$ cat src/rtl/regfile_write_arbiter.sv
// Round-robin arbiter sharing the single register-bank write port among NUM_REQ requesters.
// The granted write is registered once before it reaches the bank; stall freezes all grants.
module regfile_write_arbiter #(
  parameter int NUM_REQ      = 3,
  parameter int DATA_W       = 32,
  parameter int ADDR_W       = 5,
  parameter bit ZERO_DISCARD = 1'b1
) (
  input  logic                      clock,
  input  logic                      reset,
  input  logic [NUM_REQ-1:0]        req_valid,
  input  logic [NUM_REQ*ADDR_W-1:0] req_addr,
  input  logic [NUM_REQ*DATA_W-1:0] req_data,
  output logic [NUM_REQ-1:0]        req_ready,
  input  logic                      wr_stall,
  output logic                      wr_en,
  output logic [ADDR_W-1:0]         wr_addr,
  output logic [DATA_W-1:0]         wr_data,
  output logic [2:0]                wr_src
);

  localparam int IDX_W = $clog2(NUM_REQ);
  localparam logic [2:0] LAST_IDX = 3'(NUM_REQ - 1);
  localparam logic [NUM_REQ-1:0] ONE_HOT_0 = {{(NUM_REQ-1){1'b0}}, 1'b1};

  logic [2:0]         rr_ptr_q, rr_ptr_d;
  logic               wr_en_q, wr_en_d;
  logic [ADDR_W-1:0]  wr_addr_q, wr_addr_d;
  logic [DATA_W-1:0]  wr_data_q, wr_data_d;
  logic [2:0]         wr_src_q, wr_src_d;

  logic               grant_found_s;
  logic [2:0]         grant_idx_s;
  logic               grant_live_s;
  logic [ADDR_W-1:0]  sel_addr_s;
  logic [DATA_W-1:0]  sel_data_s;
  logic               zero_hit_s;

  function automatic logic is_zero_addr(input logic [ADDR_W-1:0] addr);
    return (addr == {ADDR_W{1'b0}});
  endfunction

  // Search from rr_ptr upward with wrap; walking k downward lets the nearest hit win.
  always_comb begin
    grant_found_s = 1'b0;
    grant_idx_s   = 3'd0;
    for (int k = NUM_REQ - 1; k >= 0; k--) begin
      int idx;
      idx = (int'(rr_ptr_q) + k) % NUM_REQ;
      grant_idx_s   = req_valid[idx[IDX_W-1:0]] ? 3'(idx) : grant_idx_s;
      grant_found_s = grant_found_s | req_valid[idx[IDX_W-1:0]];
    end
  end

  // Constant-index mux of the granted requester's address and data.
  always_comb begin
    sel_addr_s = {ADDR_W{1'b0}};
    sel_data_s = {DATA_W{1'b0}};
    for (int i = 0; i < NUM_REQ; i++) begin
      sel_addr_s = (grant_idx_s == 3'(i)) ? req_addr[i*ADDR_W +: ADDR_W] : sel_addr_s;
      sel_data_s = (grant_idx_s == 3'(i)) ? req_data[i*DATA_W +: DATA_W] : sel_data_s;
    end
  end

  // Grant qualification and one-hot ready.
  always_comb begin
    grant_live_s = ~reset & ~wr_stall & grant_found_s;
    if (grant_live_s) begin
      req_ready = ONE_HOT_0 << grant_idx_s;
    end else begin
      req_ready = {NUM_REQ{1'b0}};
    end
  end

  // Next state of the output register and pointer; idle cycles hold address, data and source.
  always_comb begin
    zero_hit_s = ZERO_DISCARD & is_zero_addr(sel_addr_s);
    wr_en_d    = grant_live_s & ~zero_hit_s;
    if (grant_live_s) begin
      wr_addr_d = sel_addr_s;
      wr_data_d = sel_data_s;
      wr_src_d  = grant_idx_s;
      rr_ptr_d  = (grant_idx_s == LAST_IDX) ? 3'd0 : grant_idx_s + 3'd1;
    end else begin
      wr_addr_d = wr_addr_q;
      wr_data_d = wr_data_q;
      wr_src_d  = wr_src_q;
      rr_ptr_d  = rr_ptr_q;
    end
  end

  // State registers with synchronous reset.
  always_ff @(posedge clock) begin
    if (reset) begin
      rr_ptr_q  <= 3'd0;
      wr_en_q   <= 1'b0;
      wr_addr_q <= {ADDR_W{1'b0}};
      wr_data_q <= {DATA_W{1'b0}};
      wr_src_q  <= 3'd0;
    end else begin
      rr_ptr_q  <= rr_ptr_d;
      wr_en_q   <= wr_en_d;
      wr_addr_q <= wr_addr_d;
      wr_data_q <= wr_data_d;
      wr_src_q  <= wr_src_d;
    end
  end

  assign wr_en   = wr_en_q;
  assign wr_addr = wr_addr_q;
  assign wr_data = wr_data_q;
  assign wr_src  = wr_src_q;

endmodule
$ cat config.mk
export PLATFORM = ihp-sg13g2
export DESIGN_NAME = regfile_write_arbiter
export DESIGN_NICKNAME = d
export VERILOG_FILES = /design/src/rtl/regfile_write_arbiter.sv
export SDC_FILE = /design/constraint.sdc
export NUM_CORES = 1
export LEC_CHECK = 0
export BUFFER_PORTS_ARGS = -buffer_cell sg13g2_buf_1
export CELL_PAD_IN_SITES_DETAIL_PLACEMENT = 0
export CELL_PAD_IN_SITES_GLOBAL_PLACEMENT = 2
export CORE_UTILIZATION = 26
export DETAILED_ROUTE_END_ITERATION = 12
export PLACE_DENSITY = 0.93
export SLEW_MARGIN = 40
export SYNTH_ARGS = -nofsm -noshare
export SYNTH_HDL_FRONTEND = slang
export SYNTH_SLANG_ARGS = --single-unit
$ cat constraint.sdc
create_clock -name clock -period 1.4 [get_ports clock]
set_clock_uncertainty 0.1 [all_clocks]
set_input_delay 0.14 -clock clock [delete_from_list [all_inputs] [get_ports clock]]
set_output_delay 0.14 -clock clock [all_outputs]
set_load 0.02 [all_outputs]
==> metrics.cfg, run 1 <==
[outcome]
status=finished clean

[yosys]
yosysMostFrequentCell=dfrbpq_1
netlist_area_sq_um=4250
synth_cell_types=23
syn_inst=257
netlist.area_leader.share_pct=47.2
yosys.area.top_type=dfrbpq_1
avgSynthCellArea_sq_um=16.6
ys_ff_latch=41
synth.area.top_cells=dfrbpq_1 (47%), a221oi_1 (10%), nand3b_1 (9.0%)
yosysWarnings=1
seq_area_frac_synth_pct=47.2
ys.flop_type=dfrbpq_1
synthTopCellsByCount=dfrbpq_1 (41), and2_1 (32), a221oi_1 (30), nand3b_1 (30), o21ai_1 (30)

[detailed_routing]
metal2Wirelength_microns=6880
drt.antenna.violating_nets=0
wirelength_microns=13100
routed-wl-metal3_microns=6160
topRoutingLayerUsed=Metal4
drc=0
drt-wirelength-per-cell_microns=26.0
num_vias=2557
avgViaCountPerCell=5.06
drt_pass1_iterations=4
route.metal4.wl_microns=105
drt_iter0_markers=90

[setup_path]
cpPeakStageDelay_ns=0.21
r2r-end=wr_en
r2r_cells=8
worstPathMaxFanout=7
startpoint_type=flop
path_cells=nand2b_1, a21o_1, a21oi_2, buf_8, buf_1, a221oi_1, and4_1, a21oi_2
cp_num_buf_inv=2
crit_type=reg -> reg
end_kind=flop
cpMaxStageDelayCell=dfrbpq_2
arrival_ns=1.37
required_ns=1.42
path_delay_family=compound AO/OA/AOI/OAI gates
timing.rr.start=wr_src[0]
critPathMostFrequentCell=a21oi_2
reg2reg_slack_ns=0.05

[clock_tree]
numCtsBuffers=9
path_clk_slew_ns=0.05
clk_latency_ns=0.23
cts_tree=done
cts.sinks=41
root_buffer=buf_4
ctsHoldBuffers=0
htree_levels=3
clockBufferDepth=2

[cells_and_area]
nets=617
diodes=0
drive_above_1_share_pct=9.31
area_growth_pct=48.0
utilization_pct=39.7
fillers=1066

[grt]
grt_pass1_vias=2743
grt_max_degree=9
grt_pass1_wl_microns=19100
grt-ovfl-total=0
grt_usage_pct=6.57
antenna_found_initial=0

[pwr]
power_density_nw_per_um2=438
power.total_mw=2.76
leakage_nw=618
peakVddDrop_v=0.00594
p_switching_mw=0.585
pwr-share-comb_pct=18.1
p_sw_share_pct=21.2
p_int_mw=2.17
clkPwrFrac_pct=19.6
seq_power_share_pct=62.2

[sta]
drv_slew=0
setup_viol_count_final=0
rsz0062_at_grt=true
worst_pin_slew_ns=0.231
drv_fanout=0
fin_crit_ns=1.35
hold_viol_final=0
fmax_mhz=740
slew_headroom_pct=90.8
post-route-period-util_pct=96.5

[die]
die_h_microns=163
io_pins=161
well_tap_count=0
rows=33
initial_core_util_pct=26.8
die_w_microns=163
coreArea_sq_um=15900
dieArea_sq_um=26500

[flow_run]
drv_cap=0

[placed_design]
hpwlAfterDp_microns=11100
portBuffers=159
gp_congestion=0.572

[min_path]
min_path_type=in -> reg
min_path_cells=3
hold_path_end=wr_addr[2]
hold_start=req_addr[2]

-- kinds of logic after synthesis --
logic type	Yosys count	share of synthesized area, %
AO/OA/AOI/OAI	91	24.5
buffers and inverters	32	6.78
flip-flops	41	47.2
other	2	0.341
AND/OR/NAND/NOR	91	21.2
-- worst max path at each step --
stage / cells past startpoint / start / slack (ns) / endpoint
floorplan: 7 / wr_src[0] / 0.20 / wr_en
detailed placement: 8 / req_valid[2] / -0.08 / wr_data[12]
global placement: 8 / req_valid[0] / 0.004 / wr_data[15]
finish: 8 / wr_src[0] / 0.05 / wr_en
global route: 8 / wr_src[0] / -0.06 / wr_en
CTS: 8 / wr_src[0] / 0.001 / wr_en
-- sequential cells by signal, indices dropped and copies added, names as in the netlist --
signal / count
rr_ptr_q: 1
wr_addr: 5
wr_data: 32
wr_en: 1
wr_src: 2
-- cells in the final DEF (no fill, tap or decap) --
cell type    n
a21o_1       9
a21oi_1     11
a21oi_2      2
a221oi_1    30
a22oi_1      9
and2_1      30
and2_2       2
and4_1       1
buf_1      189
buf_2       15
buf_4       13
buf_8       11
dfrbpq_1    39
dfrbpq_2     2
inv_1       11
inv_2        1
nand2_1     17
nand2_2      1
nand2b_1     2
nand3_1      1
nand3b_1    30
nor2_1       4
nor2b_1      2
o21ai_1     30
or2_1        1
tiehi       41
tielo        1
-- metrics by stage --
stage | worst slack, ns | hold slack, ns | instance area (sq um) | instances | TNS [ns]
2_1_floorplan | 0.203 | 0.182 | 4550 | 297 | 0
3_3_place_gp | 0.00410 | 0.184 | 5890 | 478 | 0
3_5_place_dp | -0.0787 | 0.189 | 5890 | 478 | -1.20
4_1_cts | 0.00136 | 0.0200 | 6090 | 496 | 0
5_1_grt | -0.0558 | 0.0191 | 6300 | 505 | -0.264
6_report | 0.0486 | 0.0356 | 6300 | 505 | 0
-- power groups by stage --
stage	registers [mW]	clock network, mW	logic, mW
finish	1.72	0.541	0.500
global route	1.72	0.620	0.554
CTS	1.72	0.571	0.471
detailed placement	1.74	0	0.464
global placement	1.73	0	0.460
floorplan	1.78	0	0.211
-- final cells by class --
type / instances / area (sq um) / share of cell area (%)
clock buffers: 9 / 131 / 2.07
clock inverters: 7 / 38.1 / 0.605
inverters: 5 / 29.0 / 0.461
multi-input cells: 182 / 1960 / 31.1
flip-flops and latches: 41 / 2010 / 32.0
tie cells: 42 / 305 / 4.84
repair buffers: 219 / 1830 / 29.0
-- tightest hold or removal path, cell delays in order --
cell	delay, ns
buf_1	0.06
a21oi_1	0.07
a22oi_1	0.06
-- what timing repair did --
item,4_1_cts,5_1_grt
endpoints found under the hold margin,0,0
setup buffers,2,9
endpoints found under the setup margin,28,31
gates resized for setup,6,25
pin swaps,2,9
-- per-layer routing --
layer   vias to the layer above  GRT usage (%)
Metal5                        -              0
Metal3                       25           11.1
Metal1                     1424              -
Metal2                     1108           15.6
Metal4                        0              0
Power figures use the tool's default switching activity.
==> run 2: changes to the inputs <==
- ABC_AREA: not set -> 1
- CORE_UTILIZATION: 26 -> 25
- PLACE_DENSITY: 0.93 -> 0.92
==> metrics.cfg, run 2 <==
[detailed_routing]
routed-wl-metal3_microns=6210  ; +0.93%
drc=0  ; unchanged
num_vias=2939  ; +15%
route.metal4.wl_microns=280  ; +170%
wirelength_microns=13700  ; +4.3%
drt_pass1_iterations=4  ; unchanged
drt.antenna.violating_nets=0  ; unchanged
avgViaCountPerCell=4.96  ; -2.0%
drt_iter0_markers=105  ; +17%
metal2Wirelength_microns=7220  ; +4.9%
drt-wirelength-per-cell_microns=23.2  ; -11%

[yosys]
yosysWarnings=1  ; unchanged
syn_inst=308  ; +20%
ys_ff_latch=41  ; unchanged
synth.area.top_cells=dfrbpq_1 (46%), nand2_1 (12%), a21oi_1 (5.8%)
avgSynthCellArea_sq_um=14.1  ; -15%
synthTopCellsByCount=nand2_1 (71), dfrbpq_1 (41), a21oi_1 (28)
yosysMostFrequentCell=nand2_1
netlist.area_leader.share_pct=46.2  ; -0.98 points
seq_area_frac_synth_pct=46.2  ; -0.98 points
ys.flop_type=dfrbpq_1
yosys.area.top_type=dfrbpq_1
netlist_area_sq_um=4350  ; +2.1%
synth_cell_types=22  ; -4.3%

[clock_tree]
cts.sinks=41  ; unchanged
clockBufferDepth=2  ; unchanged
root_buffer=buf_4
numCtsBuffers=9  ; unchanged
htree_levels=3  ; unchanged
clk_latency_ns=0.23  ; about the same
cts_tree=done
path_clk_slew_ns=0.05  ; about the same

[die]
die_w_microns=167  ; +2.4%
initial_core_util_pct=25.7  ; -1.1 points
die_h_microns=167  ; +2.4%
io_pins=161  ; unchanged
coreArea_sq_um=16900  ; +6.5%
well_tap_count=0  ; unchanged
dieArea_sq_um=27800  ; +4.9%
rows=34  ; +3.0%

[pwr]
leakage_nw=646  ; +4.5%
power_density_nw_per_um2=433  ; -1.2%
peakVddDrop_v=0.00653  ; +10%

[min_path]
min_path_type=in -> reg

[placed_design]
dp.cells=545  ; +14%
dpl_cell_area_sq_um=6230  ; +5.7%
hpwlAfterDp_microns=11200  ; +1.4%
gp_congestion=0.578  ; +1.0%
portBuffers=159  ; unchanged

[cells_and_area]
layout_commonest_cell=buf_1
fin_cells=592  ; +17%
nets=704  ; +14%
largest_register_ffs=32  ; unchanged
fin_area_sq_um=7110  ; +13%
diodes=0  ; unchanged
area_growth_pct=63.7
drive_above_1_share_pct=16.7  ; +7.4 points
final_cell_mix=buf_1 (193), nand2_1 (60), tiehi (41), dfrbpq_1 (39), buf_8 (25)

[grt]
grt_usage_pct=6.56  ; -0.0069 points
use_metal2_pct=16.1  ; +0.47 points
gr-usage-metal4_pct=0.0654  ; +0.065 points
antenna_found_initial=0  ; unchanged
grt_pass1_vias=3202  ; +17%
grt_max_degree=9  ; unchanged
grt_use_metal3_pct=10.7  ; -0.40 points
grt-ovfl-total=0  ; unchanged
grt_pass1_wl_microns=20700  ; +8.2%
gr-max-usage-layer=Metal2

[setup_path]
arrival_ns=1.35  ; -0.02 ns
crit_type=reg -> out
startpoint_type=flop
end_kind=output port
required_ns=1.16  ; -0.26 ns
worstPathMaxFanout=5  ; -2

[sta]
drv_fanout=0  ; unchanged
post-route-period-util_pct=114  ; +17 points
setup_viol_count_final=41  ; +41
rsz0062_at_grt=true
hold_viol_final=0  ; unchanged
worst_pin_slew_ns=0.209  ; -0.0214 ns
fin_ws_ns=-0.193  ; -0.241 ns
drv_slew=0  ; unchanged
slew_headroom_pct=91.7  ; +0.86 points
fmax_mhz=628  ; -15%
fin_crit_ns=1.59  ; +0.241 ns

[outcome]
violations=setup timing
status=finished with violations

[flow_run]
drv_cap=0  ; unchanged

## run 2: changes by cell type after synthesis, sizes merged, moves of 3 or more
cell and delta:
nand3 +20, nand3b -30, nor3 +6, a21oi +15
nand2 +55, a21o +3, nor2b +16, a22oi +9
and2 -28, buf -6, nor2 +13, inv +13
a221oi -18, o21ai -14
## run 2: metrics by stage
| stage | setup TNS [ns] | worst slack [ns] | hold WS [ns] | power, mW | utilization, % |
|---|---|---|---|---|---|
| floorplan | -0.0468 | -0.00774 | 0.146 | 2.08 | - |
| global placement | -0.0415 | -0.0130 | 0.187 | 2.38 | 36.9 |
| detailed placement | -2.03 | -0.0829 | 0.192 | 2.39 | 36.9 |
| CTS | -2.56 | -0.163 | 0.00802 | 3.04 | 40.7 |
| global route | -9.27 | -0.314 | 0.00561 | 3.24 | 42.1 |
| finish | -4.65 | -0.193 | 0.0241 | 3.08 | 42.1 |
## run 2: what timing repair did
item	in CTS	in global routing
gates resized for setup	41	40
pin swaps	15	9
endpoints found under the setup margin	41	43
hold buffers	7	0
hold endpoints to repair	7	0
setup buffers	27	8
## run 2: cells by family (layout without fill, tap and decap cells)
kind of cell / Yosys count / in the layout / synth area share, %
and+or+nand+nor: 139 / 139 / 25.8
AOI/OAI and AO/OA: 86 / 86 / 21.2
DFF: 41 / 41 / 46.2
buffers and inverters: 39 / 283 / 6.06
other: 2 / 42 / 0.334
xor gates and xnor gates: 1 / 1 / 0.334
## run 2: worst paths after layout
kind                                    from      endpoint  slack [ns]  cells past startpoint
worst min-delay path            req_data[26]   wr_data[26]        0.02                      3
worst max-delay path             rr_ptr_q[0]  req_ready[0]       -0.19                     12
worst max register to register   rr_ptr_q[0]   wr_data[19]       -0.17                     15
worst min register to register    wr_addr[3]    wr_addr[3]        0.20                      2
## run 2: final cells by class
| cell class | instances | area, sq um |
|---|---|---|
| Multi-Input combinational cell | 226 | 2190 |
| Clock buffer | 9 | 131 |
| Sequential cell | 41 | 2010 |
| Timing Repair Buffer | 249 | 2330 |
| Tie cell | 42 | 305 |
| Clock inverter | 7 | 38.1 |
| Fill cell | 1109 | 9790 |
| Inverter | 18 | 109 |
## run 2: worst max-delay path: stages (launching register included)
cell and delay, ns:
dfrbpq_2 0.21, xnor2_1 0.14, buf_1 0.10, nand3_1 0.04, nand2_1 0.07, a21oi_2 0.11
inv_4 0.05, nor2_2 0.07, buf_2 0.09, inv_2 0.03, nor2_2 0.07, buf_8 0.09
buf_8 0.07
## run 2: power breakdown
group          switching, mW  internal [mW]  total (mW)
registers             0.0320           1.70        1.73
logic                  0.400          0.407       0.806
clock network          0.284          0.251       0.536
total                  0.715           2.36        3.08
## run 2: metal layers
| layer | vias to the layer above | part of all wire (%) |
|---|---|---|
| Metal5 | - | 0 |
| Metal1 | 1606 | - |
| Metal4 | 0 | 2.0 |
| Metal2 | 1275 | 53 |
| Metal3 | 58 | 45 |
==> run 3: changes to the inputs <==
--- a/config.mk
+++ b/config.mk
@@ -12,5 +12,5 @@
 export CORE_UTILIZATION = 25
 export DETAILED_ROUTE_END_ITERATION = 12
-export PLACE_DENSITY = 0.92
+export PLACE_DENSITY_LB_ADDON = 0.15
 export SLEW_MARGIN = 40
 export SYNTH_ARGS = -nofsm -noshare
==> constraint.sdc (replaced) <==
create_clock -name clock -period 1.4 [get_ports clock]
set_clock_uncertainty 0.1 [all_clocks]
set_input_delay 0.35 -clock clock [delete_from_list [all_inputs] [get_ports clock]]
set_output_delay 0.35 -clock clock [all_outputs]
set_load 0.02 [all_outputs]
==> metrics.cfg, run 3 (same netlist as run 2, synthesis figures left out) <==
[detailed_routing]
drc=0  ; unchanged
routed-wl-metal3_microns=6500  ; +4.7%
metal2Wirelength_microns=7370  ; +2.1%
wirelength_microns=13900  ; +1.3%
drt_pass1_iterations=4  ; unchanged
avgViaCountPerCell=4.82  ; -3.0%
drt_iter0_markers=109  ; +3.8%
route.metal4.wl_microns=14  ; -95%
drt-wirelength-per-cell_microns=24.2  ; +4.6%
num_vias=2759  ; -6.1%
topRoutingLayerUsed=Metal4
drt.antenna.violating_nets=0  ; unchanged

[pwr]
leakage_nw=651  ; +0.75%
power_density_nw_per_um2=444  ; +2.6%
peakVddDrop_v=0.00449  ; -31%

[sta]
drv_fanout=0  ; unchanged
hold_viol_final=0  ; unchanged
drv_slew=0  ; unchanged
post-route-period-util_pct=120  ; +6.0 points
tns_ns=-6.33  ; -1.68 ns
fin_ws_ns=-0.277  ; -0.0845 ns
worst_pin_slew_ns=0.184  ; -0.0253 ns
rsz0062_at_grt=true
setup_viol_count_final=41  ; unchanged
fin_crit_ns=1.68  ; +0.0845 ns
whs_ns=0.192  ; +0.168 ns
slew_headroom_pct=92.7  ; +1.0 points
fmax_mhz=596  ; -5.0%

[setup_path]
crit_type=reg -> out
timing.rr.start=wr_src[0]
path_cells=inv_2, nand2_2, nor2_2, inv_2, nand3_1, nor2_1, nor2_1, nand2_2, nor2_2, inv_2, nor2_2, buf_8
cp_num_buf_inv=4  ; -2
startpoint_type=flop
worstPathMaxFanout=4  ; -1
path_delay_family=simple AND/OR/NAND/NOR gates
arrival_ns=1.23  ; -0.12 ns
cpPeakStageDelay_ns=0.21  ; about the same
required_ns=0.95  ; -0.21 ns
cpMaxStageDelayCell=dfrbpq_2
end_kind=output port
critical_path.startpoint=wr_src[0]

[min_path]
hold_start=req_data[17]
min_path_type=in -> reg

[placed_design]
dp.cells=546  ; +0.18%
hpwlAfterDp_microns=11600  ; +3.7%
gp_congestion=0.590  ; +2.0%
dpl_cell_area_sq_um=6200  ; -0.44%
portBuffers=159  ; unchanged
dp_worst_setup_slack_ns=-0.384  ; -0.301 ns

[grt]
grt_max_degree=9  ; unchanged
grt_usage_pct=6.81  ; +0.25 points
grt-ovfl-total=0  ; unchanged
antenna_found_initial=0  ; unchanged
grt_pass1_vias=3035  ; -5.2%
grt_pass1_wl_microns=20900  ; +1.2%

[clock_tree]
htree_levels=3  ; unchanged
cts_tree=done
numCtsBuffers=9  ; unchanged
cts.sinks=41  ; unchanged
root_buffer=buf_4
clk_latency_ns=0.23  ; about the same
path_clk_slew_ns=0.05  ; about the same
clockBufferDepth=2  ; unchanged

[flow_run]
drv_cap=0  ; unchanged

[cells_and_area]
final_cell_mix=buf_1 (197), nand2_1 (54), tiehi (41), dfrbpq_1 (39), a21oi_1 (25)
diodes=0  ; unchanged
layout_commonest_cell=buf_1
fillers=1132  ; +2.1%
largest_register_ffs=32  ; unchanged
area_growth_pct=59.4
nets=685  ; -2.7%
drive_above_1_share_pct=16.2  ; -0.49 points
fin_area_sq_um=6930  ; -2.7%
fin_cells=573  ; -3.2%

[die]
coreArea_sq_um=16900  ; unchanged
die_h_microns=167  ; unchanged
initial_core_util_pct=25.7  ; unchanged
rows=34  ; unchanged
die_w_microns=167  ; unchanged
well_tap_count=0  ; unchanged
io_pins=161  ; unchanged
dieArea_sq_um=27800  ; unchanged

[outcome]
status=finished with violations
violations=setup timing

[run 3: cell types whose count changed in the layout (fill, tap and decap cells not counted), sizes merged]
cell / delta
dlygate4sd3: -7
buf: -12
[run 3: timing repair]
action,4_1_cts,5_1_grt
hold buffers,0,0
cloned,0,0
setup buffers,9,3
pin swaps,15,4
endpoints found under the setup margin,42,43
resized for setup,64,19
[run 3: worst reg2reg max path, delay by kind of cell (launching register included)]
| family | cells | stage delay (ns) |
|---|---|---|
| and+or+nand+nor | 10 | 0.67 |
| buffers and inverters | 8 | 0.54 |
| DFF | 1 | 0.21 |
[run 3: final timing paths]
check | cells after the start | slack, ns | endpoint
worst max-delay path | 12 | -0.28 | req_ready[0]
worst min-delay path | 3 | 0.19 | wr_data[17]
worst max register to register | 18 | -0.23 | wr_data[16]
worst min register to register | 2 | 0.20 | wr_data[1]
[run 3: metrics by stage]
step	util (%)	power (mW)
global route	41.0	3.24
floorplan	-	2.08
detailed placement	36.7	2.37
finish	41.0	3.07
global placement	36.7	2.37
CTS	40.4	3.09
[run 3: layout make-up]
type,count,area [sq um],share of cell area [%]
timing repair buffer,230,2100,30.4
sequential,41,2010,29.1
multi-input combinational,226,2210,31.9
tie,42,305,4.40
inverter,18,131,1.89
clock inverter,7,38.1,0.550
clock buffer,9,131,1.89
[run 3: power breakdown]
part	total, mW	switching, mW	internal (mW)
clock	0.543	0.291	0.251
combinational	0.795	0.400	0.394
sequential	1.74	0.0326	1.70
[run 3: per-layer routing]
layer / track usage, % / vias up
Metal5: 0 / -
Metal4: 0 / 0
Metal3: 11.6 / 8
Metal2: 16.2 / 1181
Metal1: - / 1570
